$ cat src/rtl/reg_load_fifo_if.sv
// reg_load_fifo_if: producer write handshake, hold stall and register load outputs of reg_load_fifo.
interface reg_load_fifo_if #(
    parameter int WIDTH = 32,
    parameter int DEPTH = 4
);
    localparam int AW = $clog2(DEPTH);
    logic             wr_valid;
    logic [WIDTH-1:0] wr_data;
    logic             wr_ready;
    logic             hold;
    logic             en_out;
    logic [WIDTH-1:0] d_out;
    logic [AW:0]      count;
    modport master (output wr_valid, wr_data, hold, input wr_ready, en_out, d_out, count);
    modport slave (input wr_valid, wr_data, hold, output wr_ready, en_out, d_out, count);
endinterface

$ cat src/rtl/reg_load_fifo.sv
// reg_load_fifo: FIFO buffering producer writes and draining one word per cycle onto register en/d.
// Optional sticky overflow flag output ovf when REG_LOAD_FIFO_OVF_EN is defined.
module reg_load_fifo #(
    parameter int WIDTH = 32,
    parameter int DEPTH = 4
) (
    input logic clk,
    input logic rst,
`ifdef REG_LOAD_FIFO_OVF_EN
    output logic ovf,
`endif
    reg_load_fifo_if.slave bus
);
    localparam int AW = $clog2(DEPTH);
    logic [WIDTH-1:0] mem [DEPTH];
    logic [AW-1:0]    wr_ptr, rd_ptr;
    logic [AW:0]      cnt;
    logic             en_q;
    logic [WIDTH-1:0] d_q;
    logic             push, pop;
    // wr_ready ignores a same-cycle pop so the full path stays short
    assign bus.wr_ready = cnt != (AW+1)'(DEPTH);
    assign push = bus.wr_valid & bus.wr_ready;
    assign pop = (cnt != '0) & ~bus.hold;
    assign bus.count = cnt;
    assign bus.en_out = en_q;
    assign bus.d_out = d_q;
    always_ff @(posedge clk)
        if (push && !rst) mem[wr_ptr] <= bus.wr_data;
    always_ff @(posedge clk) begin
        if (rst) begin
            wr_ptr <= '0;
            rd_ptr <= '0;
            cnt <= '0;
            en_q <= 1'b0;
            d_q <= '0;
        end else begin
            en_q <= pop;
            if (push) wr_ptr <= wr_ptr + 1'b1;
            if (pop) begin
                d_q <= mem[rd_ptr];
                rd_ptr <= rd_ptr + 1'b1;
            end
            if (push && !pop) cnt <= cnt + 1'b1;
            else if (pop && !push) cnt <= cnt - 1'b1;
        end
    end
`ifdef REG_LOAD_FIFO_OVF_EN
    always_ff @(posedge clk)
        if (rst) ovf <= 1'b0;
        else if (bus.wr_valid && !bus.wr_ready) ovf <= 1'b1;
`endif
endmodule
$ cat src/flat_wrapper.sv
// flat-port wrapper written by rule: the top's interface ports become plain ports
module reg_load_fifo_flat 
#(
    parameter int WIDTH = 32,
    parameter int DEPTH = 4
)
  (clk, rst, bus_wr_valid, bus_wr_data, bus_hold, bus_wr_ready, bus_en_out, bus_d_out, bus_count);
  reg_load_fifo_if #(.WIDTH(WIDTH), .DEPTH(DEPTH)) bus_i ();
  input logic clk;
  input logic rst;
  input wire logic [$bits(bus_i.wr_valid)-1:0] bus_wr_valid;
  input wire logic [$bits(bus_i.wr_data)-1:0] bus_wr_data;
  input wire logic [$bits(bus_i.hold)-1:0] bus_hold;
  output wire logic [$bits(bus_i.wr_ready)-1:0] bus_wr_ready;
  output wire logic [$bits(bus_i.en_out)-1:0] bus_en_out;
  output wire logic [$bits(bus_i.d_out)-1:0] bus_d_out;
  output wire logic [$bits(bus_i.count)-1:0] bus_count;
  assign bus_i.wr_valid = bus_wr_valid;
  assign bus_i.wr_data = bus_wr_data;
  assign bus_i.hold = bus_hold;
  assign bus_wr_ready = bus_i.wr_ready;
  assign bus_en_out = bus_i.en_out;
  assign bus_d_out = bus_i.d_out;
  assign bus_count = bus_i.count;
  reg_load_fifo #(.WIDTH(WIDTH), .DEPTH(DEPTH)) u_core (.clk(clk), .rst(rst), .bus(bus_i));
endmodule
$ cat config.mk
export PLATFORM = asap7
export DESIGN_NAME = reg_load_fifo_flat
export DESIGN_NICKNAME = d
export VERILOG_FILES = /design/src/rtl/reg_load_fifo_if.sv /design/src/rtl/reg_load_fifo.sv /design/src/flat_wrapper.sv
export SDC_FILE = /design/constraint.sdc
export NUM_CORES = 1
export LEC_CHECK = 0
export BUFFER_PORTS_ARGS = -buffer_cell BUFx2_ASAP7_75t_R
export CAP_MARGIN = 15
export CORE_ASPECT_RATIO = 1.1
export CORE_MARGIN = 1
export CORE_UTILIZATION = 25
export CORNER = TC
export CTS_CLUSTER_SIZE = 28
export DETAILED_ROUTE_END_ITERATION = 10
export REMOVE_ABC_BUFFERS = 1
export SYNTH_ARGS = -nofsm -noshare
export SYNTH_HDL_FRONTEND = slang
export SYNTH_SLANG_ARGS = --single-unit
$ cat constraint.sdc
# times in ps, capacitances in fF
create_clock -name clk -period 220 [get_ports clk]
set_input_delay 0 -clock clk [delete_from_list [all_inputs] [get_ports clk]]
set_output_delay 0 -clock clk [all_outputs]
set_load 2 [all_outputs]
After elaboration in Yosys (flattened, before gate mapping)
Memories as Yosys holds them, arrays and structs flattened. A register that Yosys moved wholly into a read port is not among the register bits.
Index checks and enable logic that the tools add are counted.
Operators by class
  add/sub/neg operators: 4
  $mul: 0
  divide/modulo/power cells: 0
  magnitude comparators: 0
  equal/unequal tests: 1
  shift operators: 0
  mux-type cells: 4
  bitwise logic cells: 3
  reductions and logical operators: 8
Operators with widths (number)
  2-to-1 mux 3 bit: 2
  adder 2 x 1 -> 2 bit (second input constant): 2
  adder 3 x 1 -> 3 bit (second input constant): 1
  logical AND 1 bit: 3
  zero test 1 bit: 3
  != test 3 bit (second input constant): 1
  nonzero test 3 bit: 1
  subtractor 3 x 1 -> 3 bit (second input constant): 1
  AND 1 bit: 2
  2-to-1 mux 1 bit: 2
  nonzero test 2 bit: 1
  inverter 1 bit: 1
Storage, ports and cells
  flip-flop bits (word level): 8
  latch bits: 0
  RAM bits: 128
  ROM bits: 0
  output and inout port bits: 37
  memories kept: 1
Memory list
  u_core.mem: words 4, width 32, rd ports 1, clocked after Yosys merged registers in 1, write ports 1, line reg_load_fifo.sv:15  | logic [WIDTH-1:0] mem [DEPTH];

Depth between registers and ports, before layout
Gate-level depths: netlist (run 1).
  depth after elaboration: 6
  mapped depth: 7

Least setup slack after synthesis (run 1)
Ideal clock, no wire load.
  kind: register to register
  from: reg u_core.cnt[0] (netlist: u_core.bus.count[0])
  to: mem u_core.mem[0][11]
  arrival time: 212.2 ps
  setup slack: -9.9 ps
  stages on the path, launching flop included: 8
  buffers on the path: 3
  period minus slack after synthesis: 229.9 ps
  cells stage by stage: DFFHQNx1 > BUFx6f > NAND2x2 > OA211x2 > BUFx12f > BUFx6f > AND3x1 > AO21x2
Between the ends
  cells in the longest elaborated chain, start to end: 5
Ends and longest elaborated chain
  start, declared: line reg_load_fifo.sv:17  | logic [AW:0] cnt;
  start signal, assigned: line reg_load_fifo.sv:44  | if (push && !pop) cnt <= cnt + 1'b1;
  start signal, assigned: line reg_load_fifo.sv:45  | else if (pop && !push) cnt <= cnt - 1'b1;
  != test 3 bit: line reg_load_fifo.sv:22  | assign bus.wr_ready = cnt != (AW+1)'(DEPTH);
  AND 1 bit: line reg_load_fifo.sv:23  | assign push = bus.wr_valid & bus.wr_ready;
  logical AND 1 bit: line reg_load_fifo.sv:29  | if (push && !rst) mem[wr_ptr] <= bus.wr_data;
  2-to-1 mux 1 bit: line reg_load_fifo.sv:29
  2-to-1 mux 1 bit (implied by the code): line reg_load_fifo.sv:29
  end, declared: line reg_load_fifo.sv:15
No other way between the ends.

==> results of run 1 <==
layout make-up:
type                            count  area, sq um  area share [%]
Sequential cell                   168         49.0            33.2
Clock buffer                       29         7.35            4.98
Timing Repair Buffer              277         26.9            18.2
Inverter                          168         7.41            5.02
Multi-Input combinational cell    518         51.8            35.1
Clock inverter                      3        0.219           0.148
Tap cell                          164         4.78            3.24
sequential cells by signal, summed over array words and instances (netlist names):
name,flops
u_core.bus.count,3
u_core.bus.d_out,32
u_core.bus.en_out,1
u_core.mem,128
u_core.rd_ptr,2
u_core.wr_ptr,2
worst max-delay path: stages, from the launching register on:
cell      delay, ps
DFFHQNx3         83
BUFx6f           33
BUFx12f          21
NAND2x2          12
OA211x2          27
OR3x1            20
AND3x1           25
Yosys cell counts, types with 2 or more instances:
| cell type | number | area, sq um |
|---|---|---|
| DFFHQNx1 | 168 | 49.0 |
| INVx1 | 168 | 7.35 |
| AO21x1 | 109 | 9.54 |
| NAND2x1 | 100 | 8.75 |
| AND3x1 | 99 | 8.66 |
| OA211x2 | 68 | 7.93 |
| NOR2x1 | 36 | 3.15 |
| AOI21x1 | 34 | 3.97 |
| OR3x1 | 34 | 2.97 |
| BUFx2 | 30 | 2.19 |
| BUFx3 | 29 | 2.54 |
| AO21x2 | 20 | 2.04 |
| BUFx6f | 7 | 1.02 |
| OA21x2 | 5 | 0.510 |
| BUFx12f | 4 | 1.05 |
| BUFx4f | 3 | 0.350 |
| XNOR2x2 | 3 | 0.481 |
| AND2x2 | 2 | 0.175 |
| NAND2x2 | 2 | 0.292 |
| OR2x2 | 2 | 0.175 |
routing by layer:
layer | part of all wire [%] | global-route usage [%] | routed length, um | vias up
M4 | 6.6 | 1.61 | 174 | 59
M7 | 0 | 0 | 0 | -
M1 | - | - | - | 3439
M5 | 2.2 | 1.46 | 57 | 0
M2 | 42 | 13.2 | 1110 | 4572
M6 | 0 | 0 | 0 | 0
M3 | 49 | 10.9 | 1280 | 362
repair_timing:
item / CTS / global route
hold buffers: 131 / 3
setup endpoints to repair: 107 / 164
resized for setup: 44 / 87
setup buffers: 7 / 3
pin swaps: 16 / 70
hold endpoints to repair: 134 / 5
gates cloned: 6 / 14
where the power goes:
part	switching, mW	leakage [nW]	total [mW]	internal, mW
Clock	0.375	11.5	1.07	0.696
Combinational	0.380	94.0	0.902	0.521
Sequential	0.193	38.2	1.51	1.32
Total	0.949	144	3.48	2.53
logic make-up after synthesis:
group / count (synthesis) / share of synthesized area, %
simple gates: 278 / 21.8
xor+xnor: 3 / 0.427
compound gates: 237 / 21.5
flops: 168 / 43.4
buf+inv: 241 / 12.9
worst min-delay path by stage:
stage	from	endpoint	cells past startpoint	slack (ps)
final	bus_wr_data[14]	u_core.mem[3][14]	5	1
after global routing	bus_wr_data[14]	u_core.mem[2][14]	5	0.04
after CTS	bus_wr_data[24]	u_core.mem[2][24]	5	0.4
after detailed placement	bus_wr_data[1]	u_core.mem[3][1]	2	30
after global placement	bus_wr_data[1]	u_core.mem[3][1]	2	30
after floorplan	rst	u_core.rd_ptr[1]	1	-3
cell usage in the layout (no fill, tap or decap), types with 2 or more instances in the layout:
cell and instances:
AND2x2 2, BUFx24 2, BUFx6f 38, AO21x2 20
INVx1 165, OA21x2 5, AO21x1 109, XNOR2x2 3
OR3x1 34, BUFx10 2, OR2x2 2, INVx3 4
NOR2x1 22, NOR2x2 14, NAND2x1 71, DFFHQNx1 167
BUFx12f 16, AND3x1 99, OA211x2 68, BUFx16f 18
BUFx4f 8, NAND2x2 31, BUFx3 13, AOI21x1 34
BUFx2 207, INVx2 2
through the flow:
stage | worst slack, ps | area, sq um | hold WS, ps | TNS, ps
after floorplan | -380 | 106 | -2.86 | -30517
after global placement | -19.6 | 121 | 30.0 | -746
after detailed placement | -20.0 | 121 | 30.4 | -860
after CTS | -16.2 | 142 | 0.422 | -1051
after global routing | -25.8 | 147 | 0.0388 | -2622
final | -19.9 | 147 | 1.04 | -1597
==> results.toml, run 1 <==
[run_status]
outcome = "complete, but fails checks"
violations = "negative setup slack"

[finish]
final_core_util_pct = 33.0
n_antenna_cell = 0
fillers = 2101
final_layout_size_suffix_gt1_share_pct = 39.6
nets = 1186
syn_to_final_growth_pct = 30.8
finalNonFillerCells = 1327

[route]
vias = 8432
wl_per_cell_um = 1.98
first_iter_violations = 97
viasPerCell = 6.35
routed_wl_um = 2630
drc = 0
ant_nets = 0
dr.pass1.iters = 3

[clock_network]
clk_latency_ps = 80
ctsHtreeMaxLevel = 4
cts_tree = "built"
numCtsBuffers = 17
clk_pin_slew_ps = 13
cts-root-buf = "BUFx8"
clockBufferDepth = 2
clock_sinks = 168

[job]
drv_cap = 0

[power_and_ir_drop]
power_mw = 3.48
p_leak_nw = 144
p_per_area_nw_per_um2 = 23600
vdd_drop_max_uv = 6710

[logic_synthesis]
synthArstFlopShare_pct = 0
synth_area_sq_um = 113
ys.flop_type = "DFFHQNx1"
ys_warn_count = 1
yosysSeqAreaShare_pct = 43.4
avgSynthCellArea_sq_um = 0.122
synth_seq_cells = 168
ys_types = 24
synthCells = 927

[sta]
worst_slack_ps = -19.9
maxSlewHeadroom_pct = 66.1
rsz0062_at_grt = "yes"
finalCritPeriodShare_pct = 109
fmax_mhz = 4170
min_period_ps = 240
setup_viol = 138
finClkSkew_ps = 6.94
hold_violations = 0
drv_slew = 0
tightestPinTransition_ps = 109

[floorplan]
fp.dieH_um = 24.3
core_area_sq_um = 447
dieArea_sq_um = 540
fp-row-count = 82
initial_utilization_pct = 25.2
ios = 73
chipWidth_um = 22.2

[critical_path]
crit_end = "u_core.bus.d_out[10]"
r2r_setup_slack_ps = -20
r2r_cells = 6
crit_type = "flip-flop to flip-flop"
crit_fanout = 5
arrival_ps = 303
cp.required_ps = 284
crit_path_end_kind = "flip-flop"
crit_path_start_kind = "flip-flop"
rr_startpoint = "u_core.rd_ptr[1]"
r2r-end = "u_core.bus.d_out[10]"
startpoint = "u_core.rd_ptr[1]"

[grt]
grtUsageTotal_pct = 5.59
grt-ovfl-total = 0
grt_max_degree = 38
grt_pass1_wl_um = 3880
grt_pass1_vias = 7693

[hold_path]
hp-class = "input port to flip-flop"

[place]
place.gp.congestion = 0.530
dp_cells = 1133
dp_hpwl_um = 1590
io_buffers = 72
No activity file was read; power rests on OpenSTA's default activity.
==> run 2, diff against run 1 <==
--- a/config.mk
+++ b/config.mk
@@ -7,7 +7,7 @@
 export LEC_CHECK = 0
 export BUFFER_PORTS_ARGS = -buffer_cell BUFx2_ASAP7_75t_R
 export CAP_MARGIN = 15
-export CORE_ASPECT_RATIO = 1.1
+export CORE_ASPECT_RATIO = 0.8
 export CORE_MARGIN = 1
 export CORE_UTILIZATION = 25
 export CORNER = TC
==> results.toml, run 2 (synthesized netlist as in run 1, its figures left out) <==
[run_status]
outcome = "complete, but fails checks"
violations = "negative setup slack"

[hold_path]
min_delay_path_depth = 5
hp-class = "input port to flip-flop"

[clock_network]
cts-root-buf = "BUFx8"
clk_latency_ps = 80
clock_sinks = 168
cts_tree = "built"
clk_pin_slew_ps = 14
ctsHtreeMaxLevel = 4
numCtsBuffers = 17
clockBufferDepth = 2

[power_and_ir_drop]
clkPwrFrac_pct = 30.9
switching_share_pct = 28.5
p_leak_nw = 140
p_per_area_nw_per_um2 = 23800
power_mw = 3.47
p_int_mw = 2.48
vdd_drop_max_uv = 8470
seqPwrFrac_pct = 43.1
combPwrFrac_pct = 26.0
p_sw_uw = 989

[route]
wl_per_cell_um = 2.09
dr.pass1.iters = 3
drc = 0
routed_wl_um = 2740
vias = 8591
viasPerCell = 6.56
ant_nets = 0
first_iter_violations = 187

[finish]
nets = 1194
final_layout_size_suffix_gt1_share_pct = 38.1
final_core_util_pct = 32.6
largest_reg_flops = 128
layout_commonest_cell = "BUFx2"
fillers = 2099
regArea_sq_um = 49.0
syn_to_final_growth_pct = 29.6
final_cell_mix = "BUFx2 (205), DFFHQNx1 (166), INVx1 (165), AO21x1 (109)"
multi_input_area_sq_um = 50.7
top_register = "u_core.mem"
n_antenna_cell = 0

[floorplan]
dieArea_sq_um = 540
fp.dieH_um = 21.0
initial_utilization_pct = 25.2
ios = 73
chipWidth_um = 25.7
core_area_sq_um = 448
fp-row-count = 70

[sta]
setup_viol = 156
maxSlewHeadroom_pct = 63.5
tightestPinTransition_ps = 117
worst_slack_ps = -21.3
whs_ps = 1.20
finClkSkew_ps = 7.12
min_period_ps = 241
hold_violations = 0
rsz0062_at_grt = "yes"
fmax_mhz = 4140
drv_slew = 0
finalCritPeriodShare_pct = 110

[place]
io_buffers = 72
place.gp.congestion = 0.520
dp_hpwl_um = 1650

[critical_path]
crit_path_start_kind = "flip-flop"
r2r_cells = 6
crit_fanout = 8
crit_type = "flip-flop to flip-flop"
crit_path_end_kind = "flip-flop"
arrival_ps = 305
cp.required_ps = 284

[grt]
grt_pass1_vias = 7705
grt_max_degree = 41
grt_pass1_wl_um = 4000
grtUsageTotal_pct = 5.85
grt-ovfl-total = 0

[job]
drv_cap = 0
[run 2: layer usage]
layer / global-route usage, % / routed length (um) / share of wire, %
M5: 1.27 / 48 / 1.8
M7: 0 / 0 / 0
M2: 14.6 / 1190 / 43
M4: 1.43 / 230 / 8.4
M3: 11.2 / 1270 / 46
M6: 0 / 0 / 0
[run 2: repair_timing]
action	4_1_cts	5_1_grt
setup buffers	2	14
hold endpoints to repair	134	5
gates cloned	4	14
gates resized for setup	19	85
endpoints found under the setup margin	120	167
pin swaps	3	64
hold buffers	132	3
[run 2: cell type report]
class | count | area share, %
Timing Repair Buffer | 284 | 18.5
Sequential cell | 168 | 33.6
Tap cell | 140 | 2.79
Clock inverter | 9 | 0.918
Multi-Input combinational cell | 519 | 34.7
Clock buffer | 22 | 4.47
Inverter | 168 | 5.06
[run 2: critical path, cell delays in order (launching register included)]
cell	delay [ps]
DFFHQNx1	62
NAND2x2	17
BUFx3	22
OA211x2	40
NAND2x2	30
BUFx6f	28
AO21x2	22
[run 2: path summary, 6_finish.rpt]
check                                          from                   to  slack (ps)
worst max-delay path            u_core.bus.count[1]    u_core.mem[0][23]         -21
worst min-delay path                 bus_wr_data[5]     u_core.mem[2][5]           1
worst max register to register  u_core.bus.count[1]    u_core.mem[0][23]         -21
worst min register to register  u_core.bus.d_out[1]  u_core.bus.d_out[1]          65
[run 2: per-stage QoR]
step | TNS [ps] | cells | cell area, sq um | worst slack (ps)
3_5_place_dp | -1181 | 1114 | 121 | -18.9
5_1_grt | -2435 | 1310 | 146 | -24.4
4_1_cts | -1105 | 1283 | 140 | -12.5
3_3_place_gp | -1012 | 1114 | 121 | -16.4
6_report | -1718 | 1310 | 146 | -21.3
2_1_floorplan | -30517 | 854 | 106 | -380
[run 2: power by group through the flow]
stage / sequential [mW] / clock [mW] / combinational, mW
after floorplan: 1.51 / 0 / 0.630
after global placement: 1.52 / 0 / 0.796
after detailed placement: 1.51 / 0 / 0.800
after CTS: 1.49 / 1.08 / 0.856
after global routing: 1.51 / 1.11 / 0.955
final: 1.50 / 1.07 / 0.902
==> run 3, diff against run 2 <==
--- a/config.mk
+++ b/config.mk
@@ -13,6 +13,7 @@
 export CORNER = TC
 export CTS_CLUSTER_SIZE = 28
 export DETAILED_ROUTE_END_ITERATION = 10
+export PLACE_DENSITY = 0.5
 export REMOVE_ABC_BUFFERS = 1
 export SYNTH_ARGS = -nofsm -noshare
 export SYNTH_HDL_FRONTEND = slang
==> results.toml, run 3 (synthesized netlist as in run 1, its figures left out) <==
[run_status]
outcome = "complete, but fails checks"
violations = "negative setup slack"

[clock_network]
ctsHtreeMaxLevel = 4
clockBufferDepth = 2
clock_sinks = 168
clk_latency_ps = 80
cts-root-buf = "BUFx8"
cts_tree = "built"
numCtsBuffers = 17
clk_pin_slew_ps = 15

[critical_path]
cp.required_ps = 282
rr_startpoint = "u_core.rd_ptr[1]"
crit_fanout = 6
crit_type = "flip-flop to flip-flop"
r2r_cells = 7
crit_path_start_kind = "flip-flop"
cp.depth = 7
r2r_setup_slack_ps = -30
crit_family = "flip-flops"
crit_buf_inv = 3
crit_path_top_delay_cell = "DFFHQNx3"
r2r-end = "u_core.bus.d_out[6]"
crit_chain = "BUFx6f -> BUFx12f -> BUFx12f -> NAND2x1 -> OA211x2 -> OR3x1 -> AND3x1"
crit_top_cell = "BUFx12f"
crit_path_end_kind = "flip-flop"
cpPeakStageDelay_ps = 80
arrival_ps = 313

[route]
drc = 0
viasPerCell = 6.53
ant_nets = 0
routed_wl_um = 2820
dr.pass1.iters = 3
vias = 8624
first_iter_violations = 166
wl_per_cell_um = 2.13

[finish]
final_cell_area_sq_um = 149
nets = 1205
syn_to_final_growth_pct = 31.8
fillers = 2158
final_layout_size_suffix_gt1_share_pct = 39.9
final_cell_mix = "BUFx2 (206), INVx1 (166), DFFHQNx1 (166), AO21x1 (109), AND3x1 (99)"
top_register = "u_core.mem"
regArea_sq_um = 49.0
n_antenna_cell = 0
largest_reg_flops = 128
multi_input_area_sq_um = 51.4
layout_commonest_cell = "BUFx2"
final_core_util_pct = 33.2

[sta]
tightestPinTransition_ps = 117
worst_slack_ps = -30.1
hold_violations = 0
fmax_mhz = 4000
finalCritPeriodShare_pct = 114
drv_slew = 0
rsz0062_at_grt = "yes"
finClkSkew_ps = 6.89
min_period_ps = 250
setup_viol = 160
maxSlewHeadroom_pct = 63.5

[hold_path]
hp-start = "bus_wr_valid"
min_delay_path_depth = 5
hp-class = "input port to flip-flop"
holdPathEnd = "u_core.wr_ptr[0]"

[grt]
grt_pass1_wl_um = 3950
grtUsageTotal_pct = 5.82
grt_pass1_vias = 7588
grt-ovfl-total = 0
grt_max_degree = 49

[floorplan]
core_area_sq_um = 448
fp.dieH_um = 21.0
dieArea_sq_um = 540
chipWidth_um = 25.7
initial_utilization_pct = 25.2
ios = 73
fp-row-count = 70

[power_and_ir_drop]
vdd_drop_max_uv = 6520
p_per_area_nw_per_um2 = 23000
p_leak_nw = 149

[place]
placed_cell_area_sq_um = 122
io_buffers = 72
place.gp.congestion = 0.524
dp_hpwl_um = 1640
dp_slack_ps = -20.9

[job]
drv_cap = 0
## run 3: changes by cell type in the layout (fill, tap and decap cells not counted), moves of 3 or more
cell     delta
INVx6       -3
BUFx3       +5
NAND2x1    -16
NAND2x2    +16
BUFx6f      +4
BUFx12f     +6
BUFx4f      -3
## run 3: stage by stage
stage / std cells / hold slack, ps / power [mW] / TNS (ps)
floorplan: 854 / -2.86 / 2.14 / -30517
global placement: 1117 / 30.3 / 2.32 / -1596
detailed placement: 1117 / 30.2 / 2.33 / -1680
CTS: 1286 / 0.257 / 3.36 / -2034
global route: 1321 / 0.0724 / 3.52 / -4310
finish: 1321 / 2.62 / 3.41 / -3212
## run 3: worst max path at each step
stage,start,to
6_report,u_core.rd_ptr[1],u_core.bus.d_out[6]
5_1_grt,u_core.rd_ptr[1],u_core.bus.d_out[6]
4_1_cts,u_core.bus.count[1],u_core.bus.d_out[20]
3_5_place_dp,u_core.bus.count[1],u_core.bus.d_out[15]
3_3_place_gp,u_core.bus.count[1],u_core.bus.d_out[15]
2_1_floorplan,u_core.rd_ptr[1],u_core.bus.d_out[0]
## run 3: tightest hold or removal path, cell delays in order
cell	delay [ps]
BUFx2	13
BUFx2	25
BUFx2	23
AOI21x1	9
OA21x2	22
## run 3: what timing repair did
action,CTS,global route
setup buffers,4,19
pin swaps,22,69
hold buffers,131,1
gates cloned,3,16
hold endpoints to repair,134,1
resized for setup,22,109
setup endpoints to repair,137,167
## run 3: report_power, final
group | internal, mW | switching (mW) | leakage (nW) | total (mW)
clock network | 0.603 | 0.388 | 10.2 | 0.991
registers | 1.32 | 0.187 | 38.3 | 1.50
logic | 0.533 | 0.386 | 101 | 0.919
total | 2.45 | 0.961 | 149 | 3.41
## run 3: final cells by class
class / instances / area share, %
clock buffers: 26 / 4.28
clock inverters: 5 / 0.284
inverters: 168 / 4.98
multi-input cells: 518 / 34.6
flip-flops and latches: 168 / 33.0
well taps: 140 / 2.75
repair buffers: 296 / 20.1
## run 3: per-layer routing
metal	up-vias	GRT usage (%)	wire length (um)
M7	-	0	0
M6	0	0	0
M5	0	1.39	51
M4	65	1.60	159
M3	328	10.9	1300
M2	4755	14.5	1310
M1	3476	-	-
